$ cat config.mk
export PLATFORM = asap7
export DESIGN_NAME = alu_result_stage
export DESIGN_NICKNAME = d
export VERILOG_FILES = /design/src/rtl/alu_result_stage.sv
export SDC_FILE = /design/constraint.sdc
export NUM_CORES = 1
export LEC_CHECK = 0
export BUFFER_PORTS_ARGS = -buffer_cell BUFx4_ASAP7_75t_R
export CAP_MARGIN = 10
export CELL_PAD_IN_SITES_DETAIL_PLACEMENT = 1
export CELL_PAD_IN_SITES_GLOBAL_PLACEMENT = 1
export CORE_ASPECT_RATIO = 0.5
export CORE_MARGIN = 1.2
export CORE_UTILIZATION = 35
export CORNER = TC
export CTS_CLUSTER_DIAMETER = 50
export DETAILED_ROUTE_END_ITERATION = 10
export GPL_TIMING_DRIVEN = 0
export PLACE_DENSITY = 0.77
export SLEW_MARGIN = 20
export SYNTH_ARGS = -nofsm -noshare
export SYNTH_HDL_FRONTEND = slang
export SYNTH_SLANG_ARGS = --single-unit
$ cat constraint.sdc
# times in ps, capacitances in fF
create_clock -name clk -period 580 [get_ports clk]
set_input_delay 29 -clock clk [delete_from_list [all_inputs] [get_ports clk]]
set_output_delay 29 -clock clk [all_outputs]
set_load 1 [all_outputs]
$ cat src/rtl/alu_result_stage.sv
// EX->WB boundary behind the integer ALU: 2-entry skid buffer with
// valid/ready on both sides and a sticky overflow bit for the status register.
module alu_result_stage #(
    parameter int DATA_WIDTH     = 16,
    parameter int REG_ADDR_WIDTH = 4
) (
    input  logic                      clk,
    input  logic                      rst,
    input  logic                      in_valid,
    output logic                      in_ready,
    input  logic [DATA_WIDTH-1:0]     in_result,
    input  logic                      in_n,
    input  logic                      in_v,
    input  logic                      in_z,
    input  logic [REG_ADDR_WIDTH-1:0] in_rd,
    input  logic                      in_we,
    input  logic                      flush,
    output logic                      out_valid,
    input  logic                      out_ready,
    output logic [DATA_WIDTH-1:0]     out_result,
    output logic                      out_n,
    output logic                      out_v,
    output logic                      out_z,
    output logic [REG_ADDR_WIDTH-1:0] out_rd,
    output logic                      out_we,
    input  logic                      clr_sticky,
    output logic                      sticky_v
);

    typedef struct packed {
        logic [DATA_WIDTH-1:0]     result;
        logic                      n;
        logic                      v;
        logic                      z;
        logic [REG_ADDR_WIDTH-1:0] rd;
        logic                      we;
    } entry_t;

    typedef enum logic [1:0] {
        EMPTY = 2'b00,
        ONE   = 2'b10,
        FULL  = 2'b11
    } state_t;

    entry_t main_q;
    entry_t skid_q;
    entry_t in_e;
    logic   main_vld;
    logic   skid_vld;
    logic   accept;
    logic   commit;
    state_t state;

    assign in_e     = '{result: in_result, n: in_n, v: in_v,
                        z: in_z, rd: in_rd, we: in_we};
    assign state    = state_t'({main_vld, skid_vld});
    assign in_ready = ~skid_vld;
    assign accept   = in_valid & in_ready;
    assign commit   = main_vld & out_ready;

    assign out_valid  = main_vld;
    assign out_result = main_q.result;
    assign out_n      = main_q.n;
    assign out_v      = main_q.v;
    assign out_z      = main_q.z;
    assign out_rd     = main_q.rd;
    assign out_we     = main_q.we & main_vld;

    // Buffer occupancy and payload movement; flush only drops valid bits.
    always_ff @(posedge clk) begin
        if (rst) begin
            main_q   <= '0;
            skid_q   <= '0;
            main_vld <= 1'b0;
            skid_vld <= 1'b0;
        end else if (flush) begin
            main_vld <= 1'b0;
            skid_vld <= 1'b0;
        end else begin
            case (state)
                EMPTY: begin
                    if (accept) begin
                        main_q   <= in_e;
                        main_vld <= 1'b1;
                    end
                end
                ONE: begin
                    if (accept && commit) begin
                        main_q <= in_e;
                    end else if (accept) begin
                        skid_q   <= in_e;
                        skid_vld <= 1'b1;
                    end else if (commit) begin
                        main_vld <= 1'b0;
                    end
                end
                FULL: begin
                    if (commit) begin
                        main_q   <= skid_q;
                        skid_vld <= 1'b0;
                    end
                end
                default: begin
                    main_vld <= 1'b0;
                    skid_vld <= 1'b0;
                end
            endcase
        end
    end

    // Sticky overflow: any committed V sets it, set beats clear.
    always_ff @(posedge clk) begin
        if (rst) begin
            sticky_v <= 1'b0;
        end else if (commit && main_q.v) begin
            sticky_v <= 1'b1;
        end else if (clr_sticky) begin
            sticky_v <= 1'b0;
        end
    end

endmodule
$ cat asap7_excerpts/config.mk
# Excerpt of asap7/config.mk
# A value set with ?= is a default, which the design's own settings replace.
export DONT_USE_CELLS          = *x1p*_ASAP7* *xp*_ASAP7*
export DONT_USE_CELLS          += SDF* ICG*
export IO_PLACER_H             ?= M4
export IO_PLACER_V             ?= M5
export MIN_ROUTING_LAYER       ?= M2
export MIN_CLK_ROUTING_LAYER   ?= M4
export MAX_ROUTING_LAYER       ?= M7
$ cat asap7_excerpts/tech.lef
# Excerpt of asap7/lef/asap7_tech_1x_201209.lef
LAYER M1
  TYPE ROUTING ;
  DIRECTION VERTICAL ;
  PITCH 0.036 ;
  WIDTH 0.018 ;
END M1
LAYER M2
  TYPE ROUTING ;
  DIRECTION HORIZONTAL ;
  WIDTH 0.018 ;
  PITCH 0.045 0.036 ;
END M2
LAYER M3
  TYPE ROUTING ;
  DIRECTION VERTICAL ;
  PITCH 0.036 ;
  WIDTH 0.018 ;
END M3
LAYER M4
  TYPE ROUTING ;
  DIRECTION HORIZONTAL ;
  PITCH 0.048 ;
  WIDTH 0.024 ;
END M4
LAYER M5
  TYPE ROUTING ;
  DIRECTION VERTICAL ;
  PITCH 0.048 ;
  WIDTH 0.024 ;
END M5
LAYER M6
  TYPE ROUTING ;
  DIRECTION HORIZONTAL ;
  PITCH 0.064 ;
  WIDTH 0.032 ;
END M6
LAYER M7
  TYPE ROUTING ;
  DIRECTION VERTICAL ;
  PITCH 0.064 ;
  WIDTH 0.032 ;
  TYPE ROUTING ;
  DIRECTION VERTICAL ;
END M7
# Excerpt of asap7/lef/asap7sc7p5t_28_R_1x_220121a.lef
SITE asap7sc7p5t
  CLASS CORE ;
  SIZE 0.054 BY 0.270 ;
END asap7sc7p5t
$ cat asap7_excerpts/setRC.tcl
# Excerpt of asap7/setRC.tcl
# Resistance in kohm and capacitance in fF, per um of wire. Final timing uses extracted values instead.
set_layer_rc -layer M2 -resistance 4.62311E-02 -capacitance 1.84542E-01
set_layer_rc -layer M3 -resistance 3.63251E-02 -capacitance 1.53955E-01
set_layer_rc -layer M4 -resistance 2.03083E-02 -capacitance 1.89434E-01
set_layer_rc -layer M5 -resistance 1.93005E-02 -capacitance 1.71593E-01
set_layer_rc -layer M6 -resistance 1.18619E-02 -capacitance 1.76146E-01
set_layer_rc -layer M7 -resistance 1.25311E-02 -capacitance 1.47030E-01
set_wire_rc -signal -resistance 3.23151E-02 -capacitance 1.73323E-01
set_wire_rc -clock -resistance 5.13971E-02 -capacitance 1.44549E-01
$ cat asap7_excerpts/cells.lib
/* Parts of the Liberty data used for synthesis and timing (excerpt, values as in the source). It
   holds, for a selection of cell families, the type with the most total area after synthesis of the
   first run. It also covers part of the worst setup path after synthesis of the first run. Delay
   tables are given for some arcs of that path. Units and nominal conditions, the same in each file,
   are given once. Everything else is left out. */
/* asap7/lib/NLDM/asap7sc7p5t_AO_RVT_TT_nldm_211120.lib.gz */
library (asap7sc7p5t_AO_RVT_TT_nldm_211120) {
  delay_model : table_lookup;
  capacitive_load_unit (1,ff);
  leakage_power_unit : "1pW";
  time_unit : "1ps";
  voltage_unit : "1V";
  input_threshold_pct_fall : 50;
  input_threshold_pct_rise : 50;
  nom_temperature : 25;
  nom_voltage : 0.7;
  output_threshold_pct_fall : 50;
  output_threshold_pct_rise : 50;
  slew_lower_threshold_pct_fall : 10;
  slew_lower_threshold_pct_rise : 10;
  slew_upper_threshold_pct_fall : 90;
  slew_upper_threshold_pct_rise : 90;
  operating_conditions (PVT_0P7V_25C) {
    process : 1;
    temperature : 25;
    voltage : 0.7;
  }
  cell (AOI211x1_ASAP7_75t_R) {
    area : 0.17496;
    leakage_power () {
      value : 89.8689;
    }
    pin (Y) {
      direction : output;
      function : "(!A1 * !B * !C) + (!A2 * !B * !C)";
    }
    pin (A1) {
      direction : input;
      capacitance : 0.821352;
    }
    pin (A2) {
      direction : input;
      capacitance : 0.905058;
    }
    pin (B) {
      direction : input;
      capacitance : 0.880672;
    }
    pin (C) {
      direction : input;
      capacitance : 0.96419;
    }
  }
}
/* asap7/lib/NLDM/asap7sc7p5t_INVBUF_RVT_TT_nldm_220122.lib.gz */
library (asap7sc7p5t_INVBUF_RVT_TT_nldm_211120) {
  lu_table_template (delay_template_7x7_x1) {
    variable_1 : input_net_transition;
    variable_2 : total_output_net_capacitance;
  }
  cell (BUFx2_ASAP7_75t_R) {
    area : 0.0729;
    pin (Y) {
      direction : output;
      function : "A";
      timing () {
        related_pin : "A";
        timing_sense : positive_unate;
        timing_type : combinational;
        cell_fall (delay_template_7x7_x1) {
          index_1 ("5, 10, 20, 40, 80, 160, 320");
          index_2 ("1.44, 2.88, 5.76, 11.52, 23.04, 46.08, 92.16");
          values ( \
            "18.469, 21.5177, 26.7805, 36.4587, 55.2937, 92.8053, 167.651", \
            "20.1543, 23.2247, 28.4881, 38.1668, 57.0363, 94.5265, 169.396", \
            "23.8343, 26.8191, 32.0155, 41.7962, 60.6564, 98.2173, 173.081", \
            "30.2713, 33.4216, 38.7057, 48.4234, 67.1997, 104.667, 179.54", \
            "39.1506, 42.5447, 48.1008, 57.9234, 76.8625, 114.324, 189.127", \
            "51.4428, 55.2048, 61.1634, 71.2342, 90.1515, 127.804, 202.553", \
            "67.8243, 72.1925, 78.8022, 89.4095, 108.375, 145.638, 220.33" \
          );
        }
      }
    }
    pin (A) {
      direction : input;
      capacitance : 0.534279;
    }
  }
}
/* asap7/lib/NLDM/asap7sc7p5t_OA_RVT_TT_nldm_211120.lib.gz */
library (asap7sc7p5t_OA_RVT_TT_nldm_211120) {
  cell (OA211x2_ASAP7_75t_R) {
    area : 0.11664;
    leakage_power () {
      value : 158.446;
    }
    pin (Y) {
      direction : output;
      function : "(A1 * B * C) + (A2 * B * C)";
    }
    pin (A1) {
      direction : input;
      capacitance : 0.488092;
    }
    pin (A2) {
      direction : input;
      capacitance : 0.516908;
    }
    pin (B) {
      direction : input;
      capacitance : 0.393812;
    }
    pin (C) {
      direction : input;
      capacitance : 0.404454;
    }
  }
}
/* asap7/lib/NLDM/asap7sc7p5t_SEQ_RVT_TT_nldm_220123.lib */
library (asap7sc7p5t_SEQ_RVT_TT_nldm_220123) {
  cell (DFFHQNx1_ASAP7_75t_R) {
    area : 0.2916;
    leakage_power () {
      value : 229.737;
    }
    pin (QN) {
      direction : output;
      function : "IQN";
    }
    pin (CLK) {
      direction : input;
      capacitance : 0.474736;
    }
    pin (D) {
      direction : input;
      capacitance : 0.558822;
    }
    ff (IQN,IQNN) {
      clocked_on : "CLK";
      next_state : "!D";
    }
  }
}
/* asap7/lib/NLDM/asap7sc7p5t_SIMPLE_RVT_TT_nldm_211120.lib.gz */
library (asap7sc7p5t_SIMPLE_RVT_TT_nldm_211120) {
  lu_table_template (delay_template_7x7_x1) {
    variable_1 : input_net_transition;
    variable_2 : total_output_net_capacitance;
  }
  cell (NAND2x1_ASAP7_75t_R) {
    area : 0.08748;
    pin (Y) {
      direction : output;
      function : "(!A) + (!B)";
      timing () {
        related_pin : "B";
        timing_sense : negative_unate;
        timing_type : combinational;
        cell_rise (delay_template_7x7_x1) {
          index_1 ("5, 10, 20, 40, 80, 160, 320");
          index_2 ("0.72, 1.44, 2.88, 5.76, 11.52, 23.04, 46.08");
          values ( \
            "8.419, 11.4826, 17.3441, 28.825, 51.5979, 97.0323, 187.847", \
            "10.162, 13.1686, 19.0423, 30.5922, 53.3917, 98.8044, 189.635", \
            "13.3084, 16.7799, 22.6515, 34.1504, 57.0868, 102.469, 193.251", \
            "17.7759, 22.5123, 29.8862, 41.8162, 64.6018, 110.272, 200.694", \
            "24.1527, 30.6965, 40.686, 55.8825, 79.3889, 124.63, 215.237", \
            "33.4962, 42.2914, 56.0224, 77.1194, 108.249, 155.287, 246.146", \
            "47.5216, 58.9688, 78.0247, 106.629, 149.89, 212.137, 307.112" \
          );
        }
      }
    }
    pin (A) {
      direction : input;
      capacitance : 0.990183;
    }
    pin (B) {
      direction : input;
      capacitance : 0.990331;
    }
  }
  cell (OR4x1_ASAP7_75t_R) {
    area : 0.10206;
    pin (Y) {
      direction : output;
      function : "(A) + (B) + (C) + (D)";
      timing () {
        related_pin : "D";
        timing_sense : positive_unate;
        timing_type : combinational;
        cell_fall (delay_template_7x7_x1) {
          index_1 ("5, 10, 20, 40, 80, 160, 320");
          index_2 ("0.72, 1.44, 2.88, 5.76, 11.52, 23.04, 46.08");
          values ( \
            "36.674, 40.7448, 47.3437, 58.3922, 78.1093, 115.792, 190.54", \
            "37.6846, 41.7428, 48.3407, 59.393, 79.099, 116.809, 191.546", \
            "39.549, 43.6281, 50.2253, 61.2706, 80.98, 118.685, 193.412", \
            "42.9612, 47.0284, 53.5922, 64.6341, 84.3385, 122.039, 196.768", \
            "47.8582, 52.0525, 58.8766, 70.0989, 89.9795, 127.712, 202.461", \
            "54.7942, 59.236, 66.3184, 77.8726, 98.0583, 136.125, 210.858", \
            "65.7483, 70.5089, 78.165, 90.1969, 110.737, 148.931, 224.166" \
          );
        }
      }
    }
    pin (A) {
      direction : input;
      capacitance : 0.596175;
    }
    pin (B) {
      direction : input;
      capacitance : 0.551855;
    }
    pin (C) {
      direction : input;
      capacitance : 0.547777;
    }
    pin (D) {
      direction : input;
      capacitance : 0.567232;
    }
  }
}
# Word level (Yosys, flattened, before mapping)
# Index checks and enable logic that the tools add are counted.
# totals
regBits,51
input_bits,30
elab_cells,55
# classes
eq_ne,9
muxes,13
n_bitwise,8
reduce_logical,10
# op_table
cell,n
24-bit two-way mux,3
24-bit one-hot mux with 3 select lines,1
"2-bit != test, second input constant",7
5-bit AND reduction,2
4-bit AND reduction,2
1-bit two-way mux,7
1-bit one-hot mux with 3 select lines,2
1-bit NOT,5
"2-bit equality test, second input constant",2
1-bit bitwise AND,3
3-bit nonzero test,1
1-bit logical AND,2
2-bit zero test,1
2-bit nonzero test,1
2-bit OR reduction,1

# Logic depth before layout (Yosys ltp)
# Gate-level depths: netlist of the first run.
# logic_depth
ltp_word,5
depth_mapped,6
ltp_nobuf,4

# Worst setup path after synthesis of the first run
# Ideal clock, no wire load.
# synth_timing
kind,reg-to-reg
startpoint,register skid_vld
endpoint,register skid_q[0] (netlist bit)
setup_time_ps,20.1
arrival_ps,212.4
required_time_ps,559.9
path_slack_ps,347.5
stages_incl_launch_ff,6
n_path_buf,1
synth_period_minus_slack_ps,232.5
cell_sequence,DFFHQNx1 > NAND2x1 > OR4x1 > BUFx2 > NAND2x1 > OA211x2
# synth_via
elab_chain_len,5
word_cells_on_any_way,6
# synth_rtl
element,line,source
from (decl),49,logic skid_vld;
from (signal assigned),75,skid_vld <= 1'b0;
from (signal assigned),78,skid_vld <= 1'b0;
from (signal assigned),92,skid_vld <= 1'b1;
1-bit NOT,57,assign in_ready = ~skid_vld;
1-bit bitwise AND,58,assign accept = in_valid & in_ready;
1-bit logical AND,88,if (accept && commit) begin
1-bit NOT (no line),--,
4-bit AND reduction (no line) (*),--,
to (signal assigned),91,skid_q <= in_e;
to (decl),46,entry_t skid_q;
# Every way passes the cells marked *; elsewhere a longest branch is shown, timed or not.
# A chain may end at the register's enable or synchronous reset.

# Worst setup path after layout of the first run
# layout_timing
startpoint,register skid_vld
endpoint,"register main_q, in the netlist out_result[8]"
# layout_via
elab_chain_len,5
word_cells_on_any_way,12
# layout_rtl
element,line,source
1-bit NOT,57,
1-bit bitwise AND,58,
1-bit logical AND,88,
2-bit != test (no line),--,
5-bit AND reduction (no line),--,
to (signal assigned),83,main_q <= in_e;
to (signal assigned),89,main_q <= in_e;
to (signal assigned),99,main_q <= skid_q;
to (decl),45,entry_t main_q;
# Several ways; a longest one is shown, not always the timed one.

# Use of the excerpt's cells after synthesis of the first run
# synth_cell_usage
lib_cell,n,total_area_um2
DFFHQNx1,51,14.872
AOI211x1,25,4.374
OA211x2,24,2.799
BUFx2,32,2.333
NAND2x1,25,2.187
OR4x1,2,0.204
types not in the excerpt (12),120,9.944
all cells,279,36.712

# Worst setup path after synthesis of the first run, arc by arc
# Ideal clock, no wire load.
# synth_launch
kind,reg-to-reg
launch_clk_at_ps,0.0
# synth_arcs
lib_cell,pins,edge_in_out,in_slew_ps,load_cap_fF,cell_delay_ps,t_out_ps
DFFHQNx1,CLK -> QN,rise -> rise,0.0,5.23,68.8,68.8
NAND2x1,A -> Y,rise -> fall,56.4,1.39,17.8,86.6
OR4x1,D -> Y,fall -> fall,18.2,2.37,47.5,134.1
BUFx2,A -> Y,fall -> fall,25.3,8.01,37.6,171.7
NAND2x1,B -> Y,fall -> rise,31.2,0.39,13.9,185.7
OA211x2,B -> Y,rise -> rise,14.6,0.56,26.7,212.4
# synth_capture
arrival_ps,212.4
required_time_ps,559.9
path_slack_ps,347.5

==> flow_summary.yaml, run 1 <==
run_status:
  status: "completed"
timing:
  relSlewSlack: 0.789
  fin_skew_ps: 2.39
  tns_ps: 0
  hold_viol: 0
  tightest_slew_ps: 67.6
  min_period_ps: 246
  finalSetupViolations: 0
  finalCritPeriodShare: 0.424
  grt_setup_unrepaired: "false"
  drv_slew: 0
  fmax_mhz: 4070
die:
  fp.dieW_um: 16.9
  row_count: 26
  coreArea_sq_um: 101
  dieHeight_um: 9.64
  dieArea_sq_um: 163
  start_util: 0.363
  pin_count: 57
logic_synthesis:
  ys_warn_count: 1
  yosys.area_share.simple: 0.133
  synthArstFlopShare: 0
  synthesis.area_sq_um: 36.7
  syn_nets: 309
  synthCells: 279
  synth_seq_area_share: 0.405
  synth_largest_area_cell: "DFFHQNx1"
  synth_area_leaders: "DFFHQNx1, AOI211x1, OA211x2, OA21x2, BUFx2"
  synth_most_common_cell: "DFFHQNx1"
  synthTopCellsByCount: "DFFHQNx1, BUFx2, INVx1"
  yosysTopAreaCellShare: 0.405
  synthFlopType: "DFFHQNx1"
  synth_fa_ha_area_frac: 0
  synth_comb_area_leader: "compound AO/OA/AOI/OAI gates"
  ys_types: 18
  synth_area_per_cell_sq_um: 0.132
  ys_seq_elements: 51
  synth_compound_area_frac: 0.335
  synthXorXnorAreaFrac: 0
critical_path:
  endpoint_kind: "flop"
  cp_cell_sequence: "INVx1 -> OAI22x1 -> NOR2x2 -> BUFx3 -> AOI211x1"
  critPathMaxStageDelay_ps: 77
  worst_path_max_delay_cell: "DFFHQNx1"
  path_depth: 5
  path_class: "flop to flop"
  arrival_ps: 291
  startpoint_type: "flop"
  worst-path-max-fanout: 10
  r2r.worst_path.cells: 5
  required_ps: 625
  path_buf_inv: 2
  cp_top_family: "flip-flops"
final_layout:
  n_fill_cell: 650
  multi_input_area_sq_um: 17.2
  regMostFlops: "skid_q"
  fin_nets: 374
  largest_reg_flops: 24
  num_antenna_cells: 0
  utilization: 0.444
  seqCellArea_sq_um: 14.9
  drive_above_1_share: 0.461
  synthToLayoutAreaGrowth_pct: 22.4
min_path:
  hold_depth: 3
  worst_hold_path_type: "input port to flop"
power:
  p_leak_nw: 40.4
  powerDensity_nw_per_um2: 4690
  vdd_drop_max_mv: 1.25
run:
  max-cap-violations: 0
clock_network:
  cts_sinks: 51
  postCtsSetupRepairBufs: 0
  cts_tree: "built"
  cts_buffers: 5
  root_buffer: "BUFx4"
  clockBufferDepth: 2
  cts_max_level: 2
  clk_pin_slew_ps: 26
  clk_latency_ps: 57
routing:
  route.top_layer_used: "M5"
  routed_via_density: 6.41
  postRouteAntennaNets: 0
  dr_wl_m3_um: 358
  wl_per_cell_um: 1.89
  vias: 2546
  drc: 0
  m4_length_um: 36
  wl_um: 749
  wl_m2_um: 304
  drtPass1Iterations: 4
  drt_iter0_markers: 33
place:
  gp_congestion: 0.523
  place_hpwl_um: 590
  io_buffers: 55
grt:
  grt_pass1_wl_um: 1220
  grt.total_usage: 0.0594
  grt_overflow: 0
  grt_start_max_net_pins: 15
  grt_pass1_vias: 2667
-- power by group --
part	switching [mW]	internal [mW]	leakage (nW)
Sequential	0.00247	0.109	11.3
Combinational	0.0172	0.0241	28.0
Clock	0.0317	0.0263	1.04
-- routing by layer --
metal / global-route usage / vias up
M1: - / 1053
M2: 0.127 / 1363
M3: 0.118 / 83
M4: 0.0171 / 47
M5: 0.0266 / 0
M6: 0 / 0
M7: 0 / -
-- through the flow --
| stage | instance area (sq um) | std cells | setup slack, ps | hold WS (ps) | total power, mW |
|---|---|---|---|---|---|
| detailed placement | 43.8 | 386 | 334 | 53.0 | 0.157 |
| finish | 44.9 | 397 | 334 | 3.25 | 0.211 |
| CTS | 44.9 | 397 | 333 | 1.88 | 0.212 |
| global route | 44.9 | 397 | 319 | 0.926 | 0.218 |
| floorplan | 36.7 | 279 | 348 | 25.5 | 0.142 |
| global placement | 43.8 | 386 | 338 | 52.0 | 0.157 |
-- timing repair --
action                                 4_1_cts  5_1_grt
hold buffers                                 3        0
endpoints found under the hold margin        7        0
gates resized for setup                      0        0
-- cell usage in the layout (no fill, tap or decap), types with 2 or more instances in the layout --
master	Yosys	routed
AO21x1	25	25
AOI211x1	25	25
BUFx2	32	37
BUFx3	7	7
BUFx4	0	60
BUFx6f	3	3
DFFHQNx1	51	51
INVx1	29	29
NAND2x1	25	25
NOR2x1	26	26
OA211x2	24	24
OA21x2	24	24
OR4x1	2	2
-- cell families (layout without fill, tap and decap cells) --
kind of cell           count (synthesis)  count (layout)
AOI/OAI and AO/OA                    102             102
and+or+nand+nor                       55              55
buffers and inverters                 71             137
DFF                                   51              51
-- layout make-up --
class / count / area share
Tap cell: 52 / 0.0338
Inverter: 29 / 0.0282
Multi-Input combinational cell: 157 / 0.383
Timing Repair Buffer: 58 / 0.130
Clock buffer: 8 / 0.0191
Buffer: 42 / 0.0753
Sequential cell: 51 / 0.331
-- worst paths after layout --
| check | from | endpoint | slack, ps |
|---|---|---|---|
| max | skid_vld | out_result[8] | 334 |
| min reg2reg | out_result[14] | out_result[14] | 68 |
| max reg2reg | skid_vld | out_result[8] | 334 |
| min | out_ready | skid_vld | 3 |
-- tightest hold or removal path: cells and delay by family --
| kind | cells | cell delay [ps] |
|---|---|---|
| and+or+nand+nor | 1 | 18 |
| AOI/OAI and AO/OA | 1 | 8 |
| buffers and inverters | 1 | 22 |
Power figures use the tool's default switching activity.
==> inputs of run 2 (changes only) <==
--- a/config.mk
+++ b/config.mk
@@ -16,7 +16,7 @@
 export CTS_CLUSTER_DIAMETER = 50
 export DETAILED_ROUTE_END_ITERATION = 10
 export GPL_TIMING_DRIVEN = 0
-export PLACE_DENSITY = 0.77
+export PLACE_DENSITY = 0.8
 export SLEW_MARGIN = 20
 export SYNTH_ARGS = -nofsm -noshare
 export SYNTH_HDL_FRONTEND = slang
==> constraint.sdc (replaced) <==
# times in ps, capacitances in fF
create_clock -name clk -period 210 [get_ports clk]
set_input_delay 10.5 -clock clk [delete_from_list [all_inputs] [get_ports clk]]
set_output_delay 10.5 -clock clk [all_outputs]
set_load 1 [all_outputs]
==> flow_summary.yaml, run 2 (synthesized netlist as in run 1, its figures left out) <==
run_status:
  status: "finished, violations left"
  violations: "negative setup slack"
power:
  powerDensity_nw_per_um2: 11800
  p_leak_nw: 49.4
  vdd_drop_max_mv: 4.12
  power.total_uw: 591
routing:
  wl_per_cell_um: 2.07
  drtPass1Iterations: 4
  drc: 0
  postRouteAntennaNets: 0
  routed_via_density: 6.46
  vias: 2883
  drt_iter0_markers: 54
  wl_um: 925
timing:
  fmax_mhz: 4250
  grt_setup_unrepaired: "true"
  tightest_slew_ps: 61.7
  hold_viol: 0
  fin_skew_ps: 3.18
  relSlewSlack: 0.807
  setup_ws_ps: -25.2
  finalSetupViolations: 48
  holdWs_ps: 4.48
  drv_slew: 0
  finalCritPeriodShare: 1.12
  min_period_ps: 235
place:
  dp.cells: 386
  io_buffers: 55
  gp_congestion: 0.511
  place_hpwl_um: 606
die:
  start_util: 0.363
  dieHeight_um: 9.64
  row_count: 26
  pin_count: 57
  fp.dieW_um: 16.9
  coreArea_sq_um: 101
  dieArea_sq_um: 163
critical_path:
  cp-startpoint: "skid_vld"
  reg2reg_from: "skid_vld"
  worst-path-max-fanout: 7
  endpoint_kind: "flop"
  crit_end: "skid_q[13]"
  rr_endpoint: "skid_q[13]"
  rrSetupSlack_ps: -25
  path_class: "flop to flop"
  r2r.worst_path.cells: 5
  arrival_ps: 290
  required_ps: 265
  startpoint_type: "flop"
clock_network:
  cts_tree: "built"
  cts_sinks: 51
  clk_pin_slew_ps: 30
  cts_max_level: 2
  clk_latency_ps: 58
  clockBufferDepth: 2
  root_buffer: "BUFx4"
  cts_buffers: 5
grt:
  grt_pass1_vias: 3033
  grt.total_usage: 0.0724
  grt_overflow: 0
  grt_start_max_net_pins: 16
  grt_pass1_wl_um: 1450
final_layout:
  synthToLayoutAreaGrowth_pct: 36.8
  mostFrequentLayoutCells: "BUFx2, BUFx4, DFFHQNx1, INVx1"
  final_cell_count_no_fill: 446
  num_antenna_cells: 0
  drive_above_1_share: 0.533
  fin_nets: 423
  largest_reg_flops: 24
  regMostFlops: "skid_q"
  utilization: 0.496
run:
  max-cap-violations: 0
min_path:
  worst_hold_path_type: "input port to flop"
[run 2: report_power, final]
part           total [mW]  switching (mW)  internal (mW)
Sequential          0.308         0.00691          0.301
Clock               0.146          0.0938         0.0521
Combinational       0.138          0.0544         0.0832
[run 2: how the worst min path moves through the flow]
stage / start / slack [ps] / endpoint / depth (start not counted)
floorplan: flush / 7 / out_valid / 1
finish: in_result[0] / 4 / skid_q[8] / 3
CTS: in_result[6] / 4 / skid_q[14] / 3
global placement: flush / 33 / out_valid / 2
global route: in_result[9] / 2 / skid_q[17] / 3
detailed placement: flush / 35 / out_valid / 2
[run 2: what timing repair did]
action	CTS	global route
setup buffers	13	0
pin swaps	18	8
gates resized for setup	38	0
hold buffers	34	0
gates cloned	8	0
endpoints found under the hold margin	45	0
endpoints found under the setup margin	47	49
[run 2: cell type report]
class	count	area (sq um)
inverters	29	1.27
flip-flops and latches	51	14.9
well taps	52	1.52
plain buffers	41	4.42
clock inverters	2	0.146
multi-input cells	157	17.3
clock buffers	6	0.583
fillers	680	51.0
repair buffers	108	10.2
[run 2: critical path: stages (launching register included)]
cell      delay [ps]
DFFHQNx1          71
NAND2x1           17
OR4x2             59
BUFx6f            32
BUFx12f           21
OA211x2           31
[run 2: through the flow]
| stage | TNS (ps) | area, sq um | setup WS [ps] |
|---|---|---|---|
| after floorplan | -587 | 37.0 | -16.9 |
| after global placement | -1022 | 44.2 | -24.5 |
| after detailed placement | -1172 | 44.2 | -27.6 |
| after CTS | -603 | 50.4 | -19.8 |
| after global routing | -1135 | 50.2 | -29.0 |
| final | -836 | 50.2 | -25.2 |
[run 2: routing by layer]
metal | global-route usage | up-vias | wire length, um
M1 | - | 1151 | -
M2 | 0.143 | 1541 | 344
M3 | 0.161 | 143 | 473
M4 | 0.0190 | 48 | 62
M5 | 0.0247 | 0 | 44
M6 | 0 | 0 | 0
M7 | 0 | - | 0
